The PDK used here is ASAP7 with modified .lib files: the timing, capacitance and power values were changed, while the .lef, .gds and wire RC files are unchanged. All results below are for the modified .lib, and differ from what the original PDK gives.

$ cat config.mk
export PLATFORM = asap7
export DESIGN_NAME = inst_fetch_unit
export DESIGN_NICKNAME = d
export VERILOG_FILES = /design/src/rtl/cpu_pkg.sv /design/src/rtl/pc_next_calc.sv /design/src/rtl/inst_fetch_unit.sv
export SDC_FILE = /design/constraint.sdc
export NUM_CORES = 1
export LEC_CHECK = 0
export ABC_AREA = 1
export BUFFER_PORTS_ARGS = -buffer_cell BUFx2_ASAP7_75t_R
export CORE_MARGIN = 2
export CORE_UTILIZATION = 40
export CORNER = TC
export CTS_CLUSTER_DIAMETER = 5
export DETAILED_ROUTE_END_ITERATION = 16
export SKIP_LAST_GASP = 1
export SLEW_MARGIN = 10
export SYNTH_ARGS = -nofsm -noshare
export SYNTH_HDL_FRONTEND = slang
export SYNTH_SLANG_ARGS = --single-unit
export TC_NLDM_LIB_FILES = /design/modified/asap7sc7p5t_AO_RVT_TT_nldm_211120.lib /design/modified/asap7sc7p5t_INVBUF_RVT_TT_nldm_220122.lib /design/modified/asap7sc7p5t_OA_RVT_TT_nldm_211120.lib /design/modified/asap7sc7p5t_SIMPLE_RVT_TT_nldm_211120.lib /design/modified/asap7sc7p5t_SEQ_RVT_TT_nldm_220123.lib
$ cat constraint.sdc
# times in ps, capacitances in fF
create_clock -name clk -period 655 [get_ports clk]
set_input_delay 32.75 -clock clk [delete_from_list [all_inputs] [get_ports clk]]
set_output_delay 32.75 -clock clk [all_outputs]
set_load 10 [all_outputs]
$ cat src/rtl/cpu_pkg.sv
// Shared definitions for the multicycle core: MIPS opcode encodings and the
// fetch unit state type.
package cpu_pkg;

   localparam logic [5:0] OP_RTYPE = 6'b000000;
   localparam logic [5:0] OP_LW    = 6'b100011;
   localparam logic [5:0] OP_SW    = 6'b101011;
   localparam logic [5:0] OP_BEQ   = 6'b000100;
   localparam logic [5:0] OP_J     = 6'b000010;

   typedef enum logic [1:0] {
      RST   = 2'd0,
      FETCH = 2'd1,
      HOLD  = 2'd2
   } ifu_state_t;

endpackage

$ cat src/rtl/pc_next_calc.sv
// Combinational next-PC selection: sequential, taken branch, or (with
// IFU_JUMP_EN defined) an absolute J-type jump.
module pc_next_calc
   import cpu_pkg::*;
#(
   parameter int ADDR_W = 32
) (
   input  logic [ADDR_W-1:0] pc,
   input  logic [31:0]       ir,
   input  logic              branch,
   input  logic              zero,
   output logic [ADDR_W-1:0] pc_plus4,
   output logic [ADDR_W-1:0] next_pc
);

`ifdef IFU_JUMP_EN
   localparam bit JUMP_EN = 1'b1;
`else
   localparam bit JUMP_EN = 1'b0;
`endif

   logic [ADDR_W-1:0] branch_off;
   logic [ADDR_W-1:0] branch_target;
   logic [ADDR_W-1:0] jump_target;
   logic              is_jump;

   // Word offset is sign-extended then scaled by 4; adds wrap modulo 2^ADDR_W.
   assign pc_plus4      = pc + ADDR_W'(4);
   assign branch_off    = {{(ADDR_W-18){ir[15]}}, ir[15:0], 2'b00};
   assign branch_target = pc_plus4 + branch_off;
   assign jump_target   = {pc_plus4[ADDR_W-1:28], ir[25:0], 2'b00};
   assign is_jump       = JUMP_EN && (ir[31:26] == OP_J);

   always_comb begin
      next_pc = pc_plus4;
      if (is_jump)
         next_pc = jump_target;
      else if (branch && zero)
         next_pc = branch_target;
   end

endmodule

$ cat src/rtl/inst_fetch_unit.sv
// Instruction fetch unit: fetches into IR, hands it to decode, picks next PC.
// Optional J-type support is enabled by defining IFU_JUMP_EN.
module inst_fetch_unit #(
   parameter int                ADDR_W   = 32,
   parameter int                DATA_W   = 32,
   parameter logic [ADDR_W-1:0] RESET_PC = 32'h0000_0000
) (
   input  logic              clk,
   input  logic              rst_n,
   output logic              imem_req,
   output logic [ADDR_W-1:0] imem_addr,
   input  logic              imem_ack,
   input  logic [DATA_W-1:0] imem_rdata,
   output logic              inst_valid,
   input  logic              inst_ready,
   output logic [DATA_W-1:0] inst,
   output logic [5:0]        ctl_op,
   output logic [ADDR_W-1:0] pc,
   output logic [ADDR_W-1:0] pc_plus4,
   input  logic              branch,
   input  logic              zero
);
   import cpu_pkg::*;

   localparam logic [ADDR_W-1:0] RESET_PC_ALIGNED = RESET_PC & ~ADDR_W'(3);

   ifu_state_t        state;
   ifu_state_t        state_next;
   logic [DATA_W-1:0] ir;
   logic [ADDR_W-1:0] pc_q;
   logic [ADDR_W-1:0] next_pc;

   always_ff @(posedge clk or negedge rst_n) begin
      if (!rst_n)
         state <= RST;
      else
         state <= state_next;
   end

   always_comb begin
      state_next = state;
      case (state)
         RST:     state_next = FETCH;
         FETCH:   if (imem_ack)   state_next = HOLD;
         HOLD:    if (inst_ready) state_next = FETCH;
         default: state_next = RST;
      endcase
   end

   // IR only loads on an ack during FETCH; acks in RST or HOLD are dropped.
   always_ff @(posedge clk or negedge rst_n) begin
      if (!rst_n) begin
         pc_q <= RESET_PC_ALIGNED;
         ir   <= '0;
      end else begin
         if (state == FETCH && imem_ack)
            ir <= imem_rdata;
         if (state == HOLD && inst_ready)
            pc_q <= next_pc;
      end
   end

   pc_next_calc #(
      .ADDR_W (ADDR_W)
   ) u_pc_next_calc (
      .pc       (pc_q),
      .ir       (ir[31:0]),
      .branch   (branch),
      .zero     (zero),
      .pc_plus4 (pc_plus4),
      .next_pc  (next_pc)
   );

   assign imem_req   = (state == FETCH);
   assign imem_addr  = pc_q;
   assign inst_valid = (state == HOLD);
   assign inst       = ir;
   assign ctl_op     = ir[31:26];
   assign pc         = pc_q;

endmodule

$ cat asap7_excerpts/config.mk
# Excerpt of asap7/config.mk
# A value set with ?= is a default, which the design's own settings replace.
export DONT_USE_CELLS          = *x1p*_ASAP7* *xp*_ASAP7*
export DONT_USE_CELLS          += SDF* ICG*
export PLACE_DENSITY ?= 0.60
export MIN_ROUTING_LAYER       ?= M2
export MIN_CLK_ROUTING_LAYER   ?= M4
export MAX_ROUTING_LAYER       ?= M7
$ cat asap7_excerpts/tech.lef
# Excerpt of asap7/lef/asap7_tech_1x_201209.lef
LAYER M1
  TYPE ROUTING ;
  DIRECTION VERTICAL ;
  PITCH 0.036 ;
  WIDTH 0.018 ;
END M1
LAYER M2
  TYPE ROUTING ;
  DIRECTION HORIZONTAL ;
  WIDTH 0.018 ;
  PITCH 0.045 0.036 ;
END M2
LAYER M3
  TYPE ROUTING ;
  DIRECTION VERTICAL ;
  PITCH 0.036 ;
  WIDTH 0.018 ;
END M3
LAYER M4
  TYPE ROUTING ;
  DIRECTION HORIZONTAL ;
  PITCH 0.048 ;
  WIDTH 0.024 ;
END M4
LAYER M5
  TYPE ROUTING ;
  DIRECTION VERTICAL ;
  PITCH 0.048 ;
  WIDTH 0.024 ;
END M5
LAYER M6
  TYPE ROUTING ;
  DIRECTION HORIZONTAL ;
  PITCH 0.064 ;
  WIDTH 0.032 ;
END M6
LAYER M7
  TYPE ROUTING ;
  DIRECTION VERTICAL ;
  PITCH 0.064 ;
  WIDTH 0.032 ;
  TYPE ROUTING ;
  DIRECTION VERTICAL ;
END M7
# Excerpt of asap7/lef/asap7sc7p5t_28_R_1x_220121a.lef
SITE asap7sc7p5t
  CLASS CORE ;
  SIZE 0.054 BY 0.270 ;
END asap7sc7p5t
$ cat asap7_excerpts/setRC.tcl
# Excerpt of asap7/setRC.tcl
# Resistance in kohm and capacitance in fF, per um of wire. Final timing uses extracted values instead.
set_layer_rc -layer M2 -resistance 4.62311E-02 -capacitance 1.84542E-01
set_layer_rc -layer M3 -resistance 3.63251E-02 -capacitance 1.53955E-01
set_layer_rc -layer M4 -resistance 2.03083E-02 -capacitance 1.89434E-01
set_layer_rc -layer M5 -resistance 1.93005E-02 -capacitance 1.71593E-01
set_layer_rc -layer M6 -resistance 1.18619E-02 -capacitance 1.76146E-01
set_layer_rc -layer M7 -resistance 1.25311E-02 -capacitance 1.47030E-01
set_wire_rc -signal -resistance 3.23151E-02 -capacitance 1.73323E-01
set_wire_rc -clock -resistance 5.13971E-02 -capacitance 1.44549E-01
$ cat asap7_excerpts/modified/cells.lib
/* modified .lib: these are not the original PDK's values */
/* An excerpt, not the whole library; the values are the modified ones that the flow read. Cells:
   for some kinds of gate, the type with the most total area after synthesis of run 1. It also
   covers part of the worst setup path after synthesis of run 1. Some of that path's arcs have their
   delay table, with only the index points near the path's slews and loads. Of an arc's conditions,
   only those that set its delay on the path are kept. The other tables are samples, cut to their
   first index points. All files have the units and conditions of the first. Other cells, attributes
   and tables are omitted. */
/* /design/modified/asap7sc7p5t_AO_RVT_TT_nldm_211120.lib (modified) */
library (asap7sc7p5t_AO_RVT_TT_nldm_211120) {
  delay_model : table_lookup;
  capacitive_load_unit (1,ff);
  leakage_power_unit : "1pW";
  time_unit : "1ps";
  voltage_unit : "1V";
  nom_voltage : 0.7;
  lu_table_template (delay_template_7x7_x1) {
    variable_1 : input_net_transition;
    variable_2 : total_output_net_capacitance;
  }
  power_lut_template (power_template_7x7_x1) {
    variable_1 : input_transition_time;
    variable_2 : total_output_net_capacitance;
  }
  cell (AOI21x1_ASAP7_75t_R) {
    area : 0.11664;
    leakage_power () {
      value : 106.646;
    }
    pin (Y) {
      direction : output;
      function : "(!A1 * !B) + (!A2 * !B)";
      timing () {
        related_pin : "A2";
        timing_sense : negative_unate;
        timing_type : combinational;
        cell_rise (delay_template_7x7_x1) {
          index_1 ("5, 10, 20");
          index_2 ("0.36, 0.72");
          values ( \
            "8.46362, 9.84326", \
            "9.7968, 11.1597", \
            "11.9703, 13.5516" \
          );
        }
      }
      internal_power () {
        related_pin : "B";
        when : "(!A1 * !A2)";
        rise_power (power_template_7x7_x1) {
          index_1 ("5, 10, 20");
          index_2 ("0.36, 0.72, 1.44");
          values ( \
            "0.180096, 0.182899, 0.186318", \
            "0.176018, 0.179503, 0.182656", \
            "0.175832, 0.175788, 0.176882" \
          );
        }
      }
    }
    pin (A1) {
      direction : input;
      capacitance : 1.09027;
      rise_capacitance : 1.07685;
      fall_capacitance : 1.09027;
    }
    pin (A2) {
      direction : input;
      capacitance : 0.944023;
      rise_capacitance : 0.944023;
      fall_capacitance : 0.943216;
    }
    pin (B) {
      direction : input;
      capacitance : 1.11168;
      rise_capacitance : 1.11168;
      fall_capacitance : 1.10975;
    }
  }
}
/* /design/modified/asap7sc7p5t_INVBUF_RVT_TT_nldm_220122.lib (modified) */
library (asap7sc7p5t_INVBUF_RVT_TT_nldm_211120) {
  lu_table_template (delay_template_7x7_x1) {
    variable_1 : input_net_transition;
    variable_2 : total_output_net_capacitance;
  }
  cell (BUFx2_ASAP7_75t_R) {
    area : 0.0729;
    leakage_power () {
      value : 69.5773;
    }
    pin (Y) {
      direction : output;
      function : "A";
    }
    pin (A) {
      direction : input;
      capacitance : 0.411395;
      rise_capacitance : 0.411395;
      fall_capacitance : 0.411357;
    }
  }
  cell (BUFx6f_ASAP7_75t_R) {
    area : 0.1458;
    pin (Y) {
      direction : output;
      function : "A";
      timing () {
        related_pin : "A";
        timing_sense : positive_unate;
        timing_type : combinational;
        cell_rise (delay_template_7x7_x1) {
          index_1 ("40, 80, 160");
          index_2 ("2.88, 5.76");
          values ( \
            "25.9458, 28.5502", \
            "33.0827, 35.8093", \
            "42.4467, 45.4669" \
          );
        }
      }
    }
    pin (A) {
      direction : input;
      capacitance : 0.92621;
      rise_capacitance : 0.925301;
      fall_capacitance : 0.92621;
    }
  }
  cell (INVx1_ASAP7_75t_R) {
    area : 0.04374;
    leakage_power () {
      value : 30.6953;
    }
    pin (Y) {
      direction : output;
      function : "!A";
      timing () {
        related_pin : "A";
        timing_sense : negative_unate;
        timing_type : combinational;
        cell_rise (delay_template_7x7_x1) {
          index_1 ("10, 20, 40");
          index_2 ("0.72, 1.44");
          values ( \
            "9.83028, 13.126", \
            "13.1003, 17.2535", \
            "17.7296, 23.3894" \
          );
        }
      }
    }
    pin (A) {
      direction : input;
      capacitance : 0.582732;
      rise_capacitance : 0.582732;
      fall_capacitance : 0.582468;
    }
  }
}
/* /design/modified/asap7sc7p5t_OA_RVT_TT_nldm_211120.lib (modified) */
library (asap7sc7p5t_OA_RVT_TT_nldm_211120) {
  lu_table_template (delay_template_7x7_x1) {
    variable_1 : input_net_transition;
    variable_2 : total_output_net_capacitance;
  }
  cell (OAI21x1_ASAP7_75t_R) {
    area : 0.11664;
    leakage_power () {
      value : 70.0425;
    }
    pin (Y) {
      direction : output;
      function : "(!A1 * !A2) + (!B)";
      timing () {
        related_pin : "A1";
        timing_sense : negative_unate;
        timing_type : combinational;
        cell_rise (delay_template_7x7_x1) {
          index_1 ("5, 10, 20");
          index_2 ("0.72, 1.44, 2.88");
          values ( \
            "13.0178, 16.6086, 23.7349", \
            "14.9292, 18.556, 25.7273", \
            "18.894, 22.709, 29.9052" \
          );
        }
      }
    }
    pin (A1) {
      direction : input;
      capacitance : 1.02341;
      rise_capacitance : 1.02341;
      fall_capacitance : 1.00929;
    }
    pin (A2) {
      direction : input;
      capacitance : 0.876297;
      rise_capacitance : 0.876297;
      fall_capacitance : 0.876228;
    }
    pin (B) {
      direction : input;
      capacitance : 1.15063;
      rise_capacitance : 1.14867;
      fall_capacitance : 1.15063;
    }
  }
}
/* /design/modified/asap7sc7p5t_SIMPLE_RVT_TT_nldm_211120.lib (modified) */
library (asap7sc7p5t_SIMPLE_RVT_TT_nldm_211120) {
  lu_table_template (delay_template_7x7_x1) {
    variable_1 : input_net_transition;
    variable_2 : total_output_net_capacitance;
  }
  power_lut_template (power_template_7x7_x1) {
    variable_1 : input_transition_time;
    variable_2 : total_output_net_capacitance;
  }
  cell (AND3x1_ASAP7_75t_R) {
    area : 0.08748;
    leakage_power () {
      value : 62.4712;
    }
    pin (Y) {
      direction : output;
      function : "(A * B * C)";
      timing () {
        related_pin : "A";
        timing_sense : positive_unate;
        timing_type : combinational;
        cell_rise (delay_template_7x7_x1) {
          index_1 ("5, 10, 20");
          index_2 ("0.72, 1.44");
          values ( \
            "32.4167, 38.0147", \
            "34.3345, 40.0025", \
            "38.5763, 44.0814" \
          );
        }
      }
    }
    pin (A) {
      direction : input;
      capacitance : 0.542575;
      rise_capacitance : 0.541974;
      fall_capacitance : 0.542575;
    }
    pin (B) {
      direction : input;
      capacitance : 0.508774;
      rise_capacitance : 0.508774;
      fall_capacitance : 0.497813;
    }
    pin (C) {
      direction : input;
      capacitance : 0.508107;
      rise_capacitance : 0.508107;
      fall_capacitance : 0.496135;
    }
  }
  cell (FAx1_ASAP7_75t_R) {
    area : 0.20412;
    leakage_power () {
      value : 112.46;
    }
    pin (CON) {
      direction : output;
      function : "(!A * !B) + (!A * !CI) + (!B * !CI)";
      timing () {
        related_pin : "A";
        timing_sense : negative_unate;
        timing_type : combinational;
        cell_rise (delay_template_7x7_x1) {
          index_1 ("5, 10");
          index_2 ("0.72, 1.44, 2.88");
          values ( \
            "24.4809, 31.6623, 45.9465", \
            "26.5201, 33.77, 48.0367" \
          );
        }
      }
    }
    pin (SN) {
      direction : output;
      function : "(A * B * !CI) + (A * !B * CI) + (!A * B * CI) + (!A * !B * !CI)";
    }
    pin (A) {
      direction : input;
      capacitance : 1.27887;
      rise_capacitance : 1.2763;
      fall_capacitance : 1.27887;
    }
    pin (B) {
      direction : input;
      capacitance : 1.3977;
      rise_capacitance : 1.3971;
      fall_capacitance : 1.3977;
    }
    pin (CI) {
      direction : input;
      capacitance : 1.04612;
      rise_capacitance : 1.04461;
      fall_capacitance : 1.04612;
    }
  }
  cell (NAND2x1_ASAP7_75t_R) {
    area : 0.08748;
    leakage_power () {
      value : 48.3548;
    }
    pin (Y) {
      direction : output;
      function : "(!A) + (!B)";
    }
    pin (A) {
      direction : input;
      capacitance : 0.901067;
      rise_capacitance : 0.901067;
      fall_capacitance : 0.868114;
    }
    pin (B) {
      direction : input;
      capacitance : 0.901201;
      rise_capacitance : 0.899847;
      fall_capacitance : 0.901201;
    }
  }
  cell (NAND2x2_ASAP7_75t_R) {
    area : 0.1458;
    pin (Y) {
      direction : output;
      function : "(!A) + (!B)";
      timing () {
        related_pin : "A";
        timing_sense : negative_unate;
        timing_type : combinational;
        cell_rise (delay_template_7x7_x1) {
          index_1 ("20, 40, 80, 160");
          index_2 ("1.44, 2.88, 5.76, 11.52");
          values ( \
            "20.8093, 24.8577, 32.6327, 47.9432", \
            "28.1832, 33.6269, 42.6745, 58.146", \
            "38.441, 46.1261, 58.3156, 77.562", \
            "53.4957, 63.746, 80.3242, 107.105" \
          );
        }
      }
    }
    pin (A) {
      direction : input;
      capacitance : 1.74907;
      rise_capacitance : 1.74907;
      fall_capacitance : 1.68126;
    }
    pin (B) {
      direction : input;
      capacitance : 1.85596;
      rise_capacitance : 1.85471;
      fall_capacitance : 1.85596;
    }
  }
  cell (NOR2x1_ASAP7_75t_R) {
    area : 0.08748;
    leakage_power () {
      value : 44.3139;
    }
    pin (Y) {
      direction : output;
      function : "(!A * !B)";
    }
    pin (A) {
      direction : input;
      capacitance : 1.04141;
      rise_capacitance : 1.00229;
      fall_capacitance : 1.04141;
    }
    pin (B) {
      direction : input;
      capacitance : 1.05787;
      rise_capacitance : 1.05787;
      fall_capacitance : 1.0553;
    }
  }
  cell (NOR2x2_ASAP7_75t_R) {
    area : 0.1458;
    pin (Y) {
      direction : output;
      function : "(!A * !B)";
      timing () {
        related_pin : "A";
        timing_sense : negative_unate;
        timing_type : combinational;
        cell_fall (delay_template_7x7_x1) {
          index_1 ("10, 20, 40, 80");
          index_2 ("1.44, 2.88, 5.76");
          values ( \
            "13.582, 16.7777, 23.0415", \
            "17.6624, 21.3538, 27.645", \
            "23.4689, 28.4834, 36.3919", \
            "31.5692, 38.042, 49.0565" \
          );
        }
      }
    }
    pin (A) {
      direction : input;
      capacitance : 2.00802;
      rise_capacitance : 1.93715;
      fall_capacitance : 2.00802;
    }
    pin (B) {
      direction : input;
      capacitance : 2.13286;
      rise_capacitance : 2.13286;
      fall_capacitance : 2.12526;
    }
  }
  cell (OR3x1_ASAP7_75t_R) {
    area : 0.08748;
    leakage_power () {
      value : 44.4539;
    }
    pin (Y) {
      direction : output;
      function : "(A) + (B) + (C)";
      timing () {
        related_pin : "A";
        timing_sense : positive_unate;
        timing_type : combinational;
        cell_rise (delay_template_7x7_x1) {
          index_1 ("5, 10");
          index_2 ("0.72, 1.44");
          values ( \
            "13.1717, 16.2013", \
            "14.8306, 17.8546" \
          );
        }
      }
    }
    pin (A) {
      direction : input;
      capacitance : 0.490952;
      rise_capacitance : 0.490952;
      fall_capacitance : 0.489212;
    }
    pin (B) {
      direction : input;
      capacitance : 0.459041;
      rise_capacitance : 0.449647;
      fall_capacitance : 0.459041;
    }
    pin (C) {
      direction : input;
      capacitance : 0.459279;
      rise_capacitance : 0.449008;
      fall_capacitance : 0.459279;
    }
  }
  cell (TIEHIx1_ASAP7_75t_R) {
    area : 0.04374;
    leakage_power () {
      value : 0.596246;
    }
    pin (H) {
      direction : output;
      function : "1";
    }
  }
  cell (XOR2x2_ASAP7_75t_R) {
    area : 0.16038;
    leakage_power () {
      value : 203.401;
    }
    pin (Y) {
      direction : output;
      function : "(A * !B) + (!A * B)";
      timing () {
        related_pin : "A";
        timing_sense : negative_unate;
        timing_type : combinational;
        when : "B";
        cell_fall (delay_template_7x7_x1) {
          index_1 ("80, 160");
          index_2 ("2.88, 5.76");
          values ( \
            "44.0142, 49.3433", \
            "51.3327, 56.7" \
          );
        }
      }
      internal_power () {
        related_pin : "B";
        when : "!A";
        rise_power (power_template_7x7_x1) {
          index_1 ("5, 10");
          index_2 ("1.44, 2.88");
          values ( \
            "0.190137, 0.196083", \
            "0.187446, 0.19372" \
          );
        }
      }
    }
    pin (A) {
      direction : input;
      capacitance : 0.79192;
      rise_capacitance : 0.721666;
      fall_capacitance : 0.79192;
    }
    pin (B) {
      direction : input;
      capacitance : 0.835947;
      rise_capacitance : 0.835947;
      fall_capacitance : 0.82933;
    }
  }
}
/* /design/modified/asap7sc7p5t_SEQ_RVT_TT_nldm_220123.lib (modified) */
library (asap7sc7p5t_SEQ_RVT_TT_nldm_220123) {
  lu_table_template (delay_template_7x7) {
    variable_1 : input_net_transition;
    variable_2 : total_output_net_capacitance;
  }
  power_lut_template (passive_power_template_7x1) {
    variable_1 : input_transition_time;
  }
  cell (DFFASRHQNx1_ASAP7_75t_R) {
    area : 0.37908;
    leakage_power () {
      value : 242.386;
    }
    pin (QN) {
      direction : output;
      function : "IQN";
      timing () {
        related_pin : "CLK";
        timing_sense : non_unate;
        timing_type : rising_edge;
        cell_rise (delay_template_7x7) {
          index_1 ("5, 10, 20");
          index_2 ("2.88, 5.76, 11.52, 23.04");
          values ( \
            "58.5014, 71.1978, 93.0483, 134.452", \
            "60.0574, 72.7546, 94.6053, 136.008", \
            "63.0845, 75.7773, 97.6464, 138.909" \
          );
        }
      }
    }
    pin (CLK) {
      direction : input;
      capacitance : 0.467528;
      rise_capacitance : 0.467528;
      fall_capacitance : 0.465707;
      internal_power () {
        when : "(!D * !RESETN * !SETN * !QN)";
        rise_power (passive_power_template_7x1) {
          index_1 ("5, 10, 20");
          values ( \
            "0.283035, 0.279954, 0.274782" \
          );
        }
      }
    }
    pin (D) {
      direction : input;
      capacitance : 0.567296;
      rise_capacitance : 0.567296;
      fall_capacitance : 0.564343;
    }
    pin (RESETN) {
      direction : input;
      capacitance : 0.747188;
      rise_capacitance : 0.747188;
      fall_capacitance : 0.744697;
    }
    pin (SETN) {
      direction : input;
      capacitance : 1.09024;
      rise_capacitance : 1.08801;
      fall_capacitance : 1.09024;
    }
    ff (IQN,IQNN) {
      clear : "!SETN";
      clocked_on : "CLK";
      next_state : "!D";
      preset : "!RESETN";
    }
  }
}
The following results are with the modified .lib, not the original.
* Cells and area after synthesis of run 1, for the excerpt's cell types *
instances and area
  library cell                   count  area of all instances (µm²)
  DFFASRHQNx1                    64     24.261
  AOI21x1                        81     9.448
  XOR2x2                         43     6.896
  NOR2x1                         73     6.386
  INVx1                          134    5.861
  NAND2x1                        64     5.599
  BUFx2                          69     5.030
  AND3x1                         37     3.237
  OAI21x1                        27     3.149
  NAND2x2                        21     3.062
  NOR2x2                         18     2.624
  OR3x1                          16     1.400
  FAx1                           2      0.408
  BUFx6f                         2      0.292
  TIEHIx1                        1      0.044
  types not in the excerpt (27)  186    20.339
  all cells                      838    98.036

* Worst setup path after synthesis of run 1, arc by arc *
Ideal clock, no wire load.

launch
  path type = register -> register
  clock arrival at the launching flip-flop = 0.0 ps

arcs
  library cell  pins       edges         slew at the input (ps)  output load (fF)  arc delay (ps)  arrival at the output (ps)
  DFFASRHQNx1   CLK -> QN  rise -> rise  0.0                     10.93             89.2            89.2
  BUFx6f        A -> Y     rise -> rise  95.1                    5.47              37.3            126.6
  NOR2x2        A -> Y     rise -> fall  15.9                    4.19              22.3            148.9
  NAND2x2       A -> Y     fall -> rise  32.4                    9.88              49.9            198.8
  NOR2x2        B -> Y     rise -> fall  70.3                    4.57              38.5            237.3
  NAND2x2       A -> Y     fall -> rise  41.6                    3.25              35.3            272.6
  INVx4         A -> Y     rise -> fall  37.6                    3.70              15.4            288.0
  AOI21x1       A1 -> Y    fall -> rise  16.8                    11.84             54.2            342.2
  XOR2x2        A -> Y     rise -> fall  103.0                   5.71              51.4            393.5
  NAND2x2       A -> Y     fall -> rise  28.0                    4.07              31.8            425.3
  NOR2x2        A -> Y     rise -> fall  37.4                    2.34              25.8            451.1
  NAND2x1       B -> Y     fall -> rise  25.8                    1.70              26.0            477.2
  AOI211x1      A1 -> Y    rise -> fall  29.8                    1.92              26.1            503.2
  NOR2x1        B -> Y     fall -> rise  37.0                    0.94              21.6            524.8
  AOI21x1       A2 -> Y    rise -> fall  26.2                    0.58              10.9            535.7
  INVx1         A -> Y     fall -> rise  13.1                    0.90              11.7            547.4
  NAND2x1       A -> Y     rise -> fall  13.6                    0.94              13.5            561.0
  AOI21x1       A2 -> Y    fall -> rise  16.0                    0.57              12.0            572.9

end of the path
  data arrival time = 572.9 ps
  data required time = 629.3 ps
  slack = 56.4 ps

The following results are with the modified .lib, not the original.
==> flow_metrics.py, run 1 <==
metrics = {
    "outcome": {
        "status": "finished clean",
    },
    "global_routing": {
        "grt_use_total_pct": 8.14,
        "grt_pass1_wl_um": 3970,
        "grt_overflow_total": 0,
        "grt_max_degree": 65,
        "grt_pass1_vias": 7114,
    },
    "routing": {
        "drc_errors": 0,
        "drtAntennaViolNets": 0,
        "drt_iter0_markers": 93,
        "vias": 7613,
        "wire_per_inst_um": 2.31,
        "drtPass1Iterations": 4,
        "wl_um": 2640,
        "routed_via_density": 6.68,
    },
    "critical_path": {
        "ff2ff_path_depth": 17,
        "crit_path_start_kind": "register",
        "worstPathMaxFanout": 8,
        "path_cells": "NOR2x2, NAND2x2, NOR2x2, XOR2x2, NOR2x2, INVx2, NAND2x1, AND2x2, AOI21x1, OAI21x1, INVx1, NOR2x1, NAND2x1, AOI21x1, INVx1, AOI21x1, OAI21x1",
        "cp.required_ps": 704,
        "critical_path_class": "register to register",
        "rr_endpoint": "imem_addr[29]",
        "rrSetupSlack_ps": 71,
        "critPathSlowestCell": "DFFASRHQNx1",
        "crit_cells": 17,
        "r2r-start": "imem_addr[2]",
        "cp_num_buf_inv": 3,
        "critPathTopFamily": "simple AND/OR/NAND/NOR gates",
        "max_stage_delay_ps": 80,
        "cp.arrival_ps": 633,
        "cp-end-kind": "register",
    },
    "yosys": {
        "synthCells": 838,
        "yosysUniqueCellTypes": 42,
        "synth_area_sq_um": 98.0,
        "yosysTopAreaCell": "DFFASRHQNx1",
        "avgSynthCellArea_sq_um": 0.117,
        "ys_top_cells_by_area": "DFFASRHQNx1 25%, AOI21x1 9.6%, XOR2x2 7.0%",
        "ys_seq_area_share_pct": 24.7,
        "yosysTopAreaCellShare_pct": 24.7,
        "ys_ff_latch": 64,
        "yosysWarnings": 1,
    },
    "sta": {
        "finalWorstSetupSlack_ps": 70.8,
        "rsz0062_at_grt": "no",
        "fin_crit_ps": 584,
        "clock_skew_ps": 4.31,
        "setup_viol": 0,
        "relSlewSlack_pct": 28.8,
        "fin_tns_setup_ps": 0,
        "worst_pin_slew_ps": 228,
        "drv_slew": 0,
        "fmax_mhz": 1710,
        "hold_viol": 0,
        "post-route-period-util_pct": 89.2,
    },
    "hold_path": {
        "min_to": "inst[25]",
        "min_path_cells": 3,
        "holdCritStartpoint": "imem_rdata[25]",
        "hp-class": "input port to register",
    },
    "clocking": {
        "clock-root-buffer": "BUFx4",
        "cts_max_level": 3,
        "cts_resized": 0,
        "clock_path_buffers": 2,
        "cts_tree": "built",
        "cts_setup_buffers": 0,
        "insertion_delay_ps": 66,
        "cts_buffers": 9,
        "clkTransAtPathRegs_ps": 28,
        "clock-sinks": 64,
        "postCtsHoldBufs": 1,
    },
    "final_layout": {
        "final_common_cell": "BUFx2",
        "nets": 1061,
        "area_growth_pct": 15.8,
        "mostFrequentLayoutCells": "172 x BUFx2, 134 x INVx1, 81 x AOI21x1, 75 x AO21x1, 73 x NOR2x1",
        "diodes": 0,
        "finish.instance_area_sq_um": 114,
        "fillers": 1330,
        "stdcell_count": 1139,
        "drive_above_1_share_pct": 33.9,
    },
    "power": {
        "intPower_uw": 636,
        "leakagePower_uw": 0.0515,
        "ir_drop_uv": 4280,
        "pwr-share-clk_pct": 5.0,
        "powerDensity_nw_per_um2": 15500,
        "p_sw_share_pct": 63.9,
        "pwr-share-comb_pct": 80.0,
        "p_sw_uw": 1120,
        "power_uw": 1760,
        "p_seq_share_pct": 15.0,
    },
    "floorplan": {
        "io_pins": 174,
        "dieArea_sq_um": 386,
        "start_util_pct": 41.0,
        "die_w_um": 19.7,
        "die_h_um": 19.7,
        "fp.coreArea_sq_um": 239,
        "placementRows": 57,
    },
    "place": {
        "numPlacedInstances": 1119,
        "place_congestion": 0.577,
        "io_buffer_count": 167,
        "place_worst_setup_slack_ps": 76.8,
        "hpwl_um": 2180,
        "place_area_sq_um": 111,
    },
    "flow_run": {
        "maxCapViolCount": 0,
    },
}
registers in the layout, indices dropped and copies added (netlist names):
| signal | flops |
|---|---|
| inst | 32 |
| imem_addr | 30 |
| state | 2 |
per-stage QoR:
| step | util [%] | hold WS (ps) |
|---|---|---|
| detailed placement | 46.5 | 65.0 |
| CTS | 47.3 | 1.92 |
| global placement | 46.5 | 64.9 |
| finish | 47.4 | 4.56 |
| floorplan | - | 13.7 |
| global route | 47.4 | 0.343 |
Yosys cell counts, drive strengths merged:
library cell,n
INV,143
AO21,79
OR3,16
NAND3,5
DFFASRHQN,64
OA21,23
FA,2
OAI22,5
OR5,1
TIELO,1
AOI211,7
NAND2,85
MAJ,3
TIEHI,1
XOR2,44
BUF,76
AO31,8
AND2,8
OA22,2
NOR2,91
AND3,37
OAI21,27
XNOR2,4
OR2,11
AOI21,81
AO22,3
AOI22,5
OR4,6
tightest hold or removal path: stages:
cell and delay, ps:
BUFx2 16, AND3x1 22, AO21x1 17
worst max path at each step:
stage / startpoint / to / slack, ps
after floorplan: imem_addr[2] / imem_addr[31] / 56
after global placement: imem_addr[2] / imem_addr[28] / 86
after detailed placement: imem_addr[2] / imem_addr[28] / 77
after CTS: imem_addr[2] / imem_addr[29] / 77
after global routing: imem_addr[2] / imem_addr[29] / 44
final: imem_addr[2] / imem_addr[29] / 71
metal layers:
metal / up-vias / GRT usage (%) / routed length [um]
M1: 2928 / - / -
M2: 4163 / 17.3 / 990
M3: 424 / 16.9 / 1290
M4: 98 / 3.18 / 255
M5: 0 / 2.08 / 101
M6: 0 / 0 / 0
M7: - / 0 / 0
power by group through the flow:
| stage | registers, uW | clock network, uW | logic, uW |
|---|---|---|---|
| CTS | 265 | 89.6 | 1420 |
| floorplan | 252 | 0 | 1250 |
| global route | 269 | 93.3 | 1470 |
| detailed placement | 269 | 0 | 1420 |
| global placement | 268 | 0 | 1410 |
| finish | 264 | 88.2 | 1410 |
cell families (layout without fill, tap and decap cells):
logic type,count (synthesis),in the layout,synth area share [%]
xor gates and xnor gates,48,48,7.90
other,2,70,0.0892
adders and majority gates,5,5,0.833
and+or+nand+nor,260,260,26.2
DFF,64,64,24.7
AOI/OAI and AO/OA,240,240,27.7
buffers and inverters,219,338,12.6
layout make-up:
type | count | area, sq um | area share, %
Clock buffer | 10 | 1.36 | 1.19
Clock inverter | 5 | 0.481 | 0.424
Inverter | 143 | 6.44 | 5.68
Multi-Input combinational cell | 553 | 61.4 | 54.1
Sequential cell | 64 | 24.3 | 21.4
Tap cell | 114 | 3.32 | 2.93
Tie cell | 70 | 3.06 | 2.70
Timing Repair Buffer | 180 | 13.2 | 11.7
(Power assumes the default switching activity.)
==> run 2, diff against run 1 <==
- CAP_MARGIN: not set -> 20
- RECOVER_POWER: not set -> 25
The following results are with the modified .lib, not the original.
==> flow_metrics.py, run 2 (synthesized netlist as in run 1, its figures left out) <==
metrics = {
    "place": {
        "io_buffer_count": 167,
        "place_area_sq_um": 111,
        "hpwl_um": 2180,
        "numPlacedInstances": 1119,
        "place_congestion": 0.577,
    },
    "routing": {
        "wl_um": 2640,
        "drtAntennaViolNets": 0,
        "vias": 7614,
        "drc_errors": 0,
        "wire_per_inst_um": 2.31,
        "routed_via_density": 6.68,
        "drtPass1Iterations": 4,
        "drt_iter0_markers": 93,
    },
    "clocking": {
        "clkTransAtPathRegs_ps": 28,
        "insertion_delay_ps": 66,
        "clock-sinks": 64,
        "cts_max_level": 3,
        "cts_resized": 0,
        "cts_tree": "built",
        "cts_setup_buffers": 0,
        "clock_path_buffers": 2,
        "cts_buffers": 9,
        "clock-root-buffer": "BUFx4",
    },
    "power": {
        "pwr-share-comb_pct": 80.0,
        "pwr-share-clk_pct": 5.0,
        "intPower_uw": 636,
        "leakagePower_uw": 0.0515,
        "power_uw": 1760,
        "p_sw_share_pct": 63.9,
        "p_seq_share_pct": 15.0,
        "ir_drop_uv": 4280,
        "p_sw_uw": 1120,
        "powerDensity_nw_per_um2": 15500,
    },
    "floorplan": {
        "start_util_pct": 41.0,
        "die_h_um": 19.7,
        "placementRows": 57,
        "dieArea_sq_um": 386,
        "die_w_um": 19.7,
        "io_pins": 174,
        "fp.coreArea_sq_um": 239,
    },
    "sta": {
        "setup_viol": 0,
        "fin_crit_ps": 584,
        "hold_viol": 0,
        "drv_slew": 50,
        "post-route-period-util_pct": 89.2,
        "relSlewSlack_pct": -1.56,
        "rsz0062_at_grt": "no",
        "fin_tns_setup_ps": 0,
        "clock_skew_ps": 4.31,
        "worst_pin_slew_ps": 325,
        "fmax_mhz": 1710,
    },
    "critical_path": {
        "cp-end-kind": "register",
        "max_stage_delay_ps": 80,
        "path_cells": "NOR2x2, NAND2x2, NOR2x2, XOR2x2, NOR2x2, INVx2, NAND2x1, AND2x2, AOI21x1, OAI21x1, INVx1, NOR2x1, NAND2x1, AOI21x1, INVx1, AOI21x1, OAI21x1",
        "crit_path_start_kind": "register",
        "worstPathMaxFanout": 8,
        "critPathSlowestCell": "DFFASRHQNx1",
        "cp_num_buf_inv": 3,
        "cp.required_ps": 704,
        "critical_path_class": "register to register",
        "cp.arrival_ps": 633,
        "critPathTopFamily": "simple AND/OR/NAND/NOR gates",
    },
    "global_routing": {
        "grt_overflow_total": 0,
        "grt_pass1_vias": 7114,
        "grt_max_degree": 65,
        "grt_use_total_pct": 8.14,
        "grt_pass1_wl_um": 3970,
    },
    "final_layout": {
        "mostFrequentLayoutCells": "173 x BUFx2, 134 x INVx1, 81 x AOI21x1, 75 x AO21x1, 73 x NOR2x1",
        "finish.instance_area_sq_um": 114,
        "final_common_cell": "BUFx2",
        "nets": 1061,
        "drive_above_1_share_pct": 33.9,
        "largest_reg_flops": 32,
        "stdcell_count": 1139,
        "diodes": 0,
        "area_growth_pct": 15.8,
    },
    "hold_path": {
        "hp-class": "input port to register",
    },
    "outcome": {
        "violations": "slew limit",
        "status": "complete, but fails checks",
    },
    "flow_run": {
        "maxCapViolCount": 0,
    },
}
[run 2: changes by cell type in the layout (fill, tap and decap cells not counted)]
cell / delta
BUFx3: -1
BUFx2: +1
[run 2: metal layers]
metal  global-route usage, %  vias up  wire [um]
M7                         0        -          0
M6                         0        0          0
M5                      2.08        0        101
M4                      3.18       98        255
M3                      16.9      424       1290
M2                      17.3     4164        990
M1                         -     2928          -
[run 2: worst paths after layout]
kind	from	to	slack (ps)	cells past startpoint
min in group asynchronous	rst_n	imem_addr[30]	56	2
max in group asynchronous	rst_n	inst[4]	543	2
max	imem_addr[2]	imem_addr[29]	71	17
max reg2reg	imem_addr[2]	imem_addr[29]	71	17
min	imem_rdata[25]	inst[25]	5	3
min reg2reg	imem_addr[13]	imem_addr[13]	64	1
[run 2: repair_timing]
item                                   CTS  global route
setup endpoints to repair                0             0
hold buffers                             1             4
endpoints found under the hold margin    1             4
[run 2: worst min-delay path, delay by kind of cell]
family / cells / cell delay [ps]
simple gates: 1 / 22
compound gates: 1 / 17
buf+inv: 1 / 15
[run 2: stage by stage]
step / worst slack (ps) / hold WS, ps / util (%)
2_1_floorplan: 56.4 / 13.7 / -
3_3_place_gp: 86.2 / 64.9 / 46.5
3_5_place_dp: 76.8 / 65.0 / 46.5
4_1_cts: 76.6 / 1.92 / 47.3
5_1_grt: 44.4 / 0.343 / 47.4
6_report: 70.8 / 4.56 / 47.4
[run 2: power by group through the flow]
stage / registers (uW) / logic, uW / clock network, uW
final: 264 / 1410 / 88.2
after global routing: 270 / 1470 / 93.3
after CTS: 265 / 1420 / 89.6
after detailed placement: 269 / 1420 / 0
after global placement: 268 / 1410 / 0
after floorplan: 252 / 1250 / 0
[run 2: final cells by class]
class / instances / area [sq um]
Inverter: 143 / 6.44
Multi-Input combinational cell: 553 / 61.4
Fill cell: 1331 / 126
Tie cell: 70 / 3.06
Sequential cell: 64 / 24.3
Clock buffer: 10 / 1.36
Timing Repair Buffer: 180 / 13.2
Tap cell: 114 / 3.32
Clock inverter: 5 / 0.481
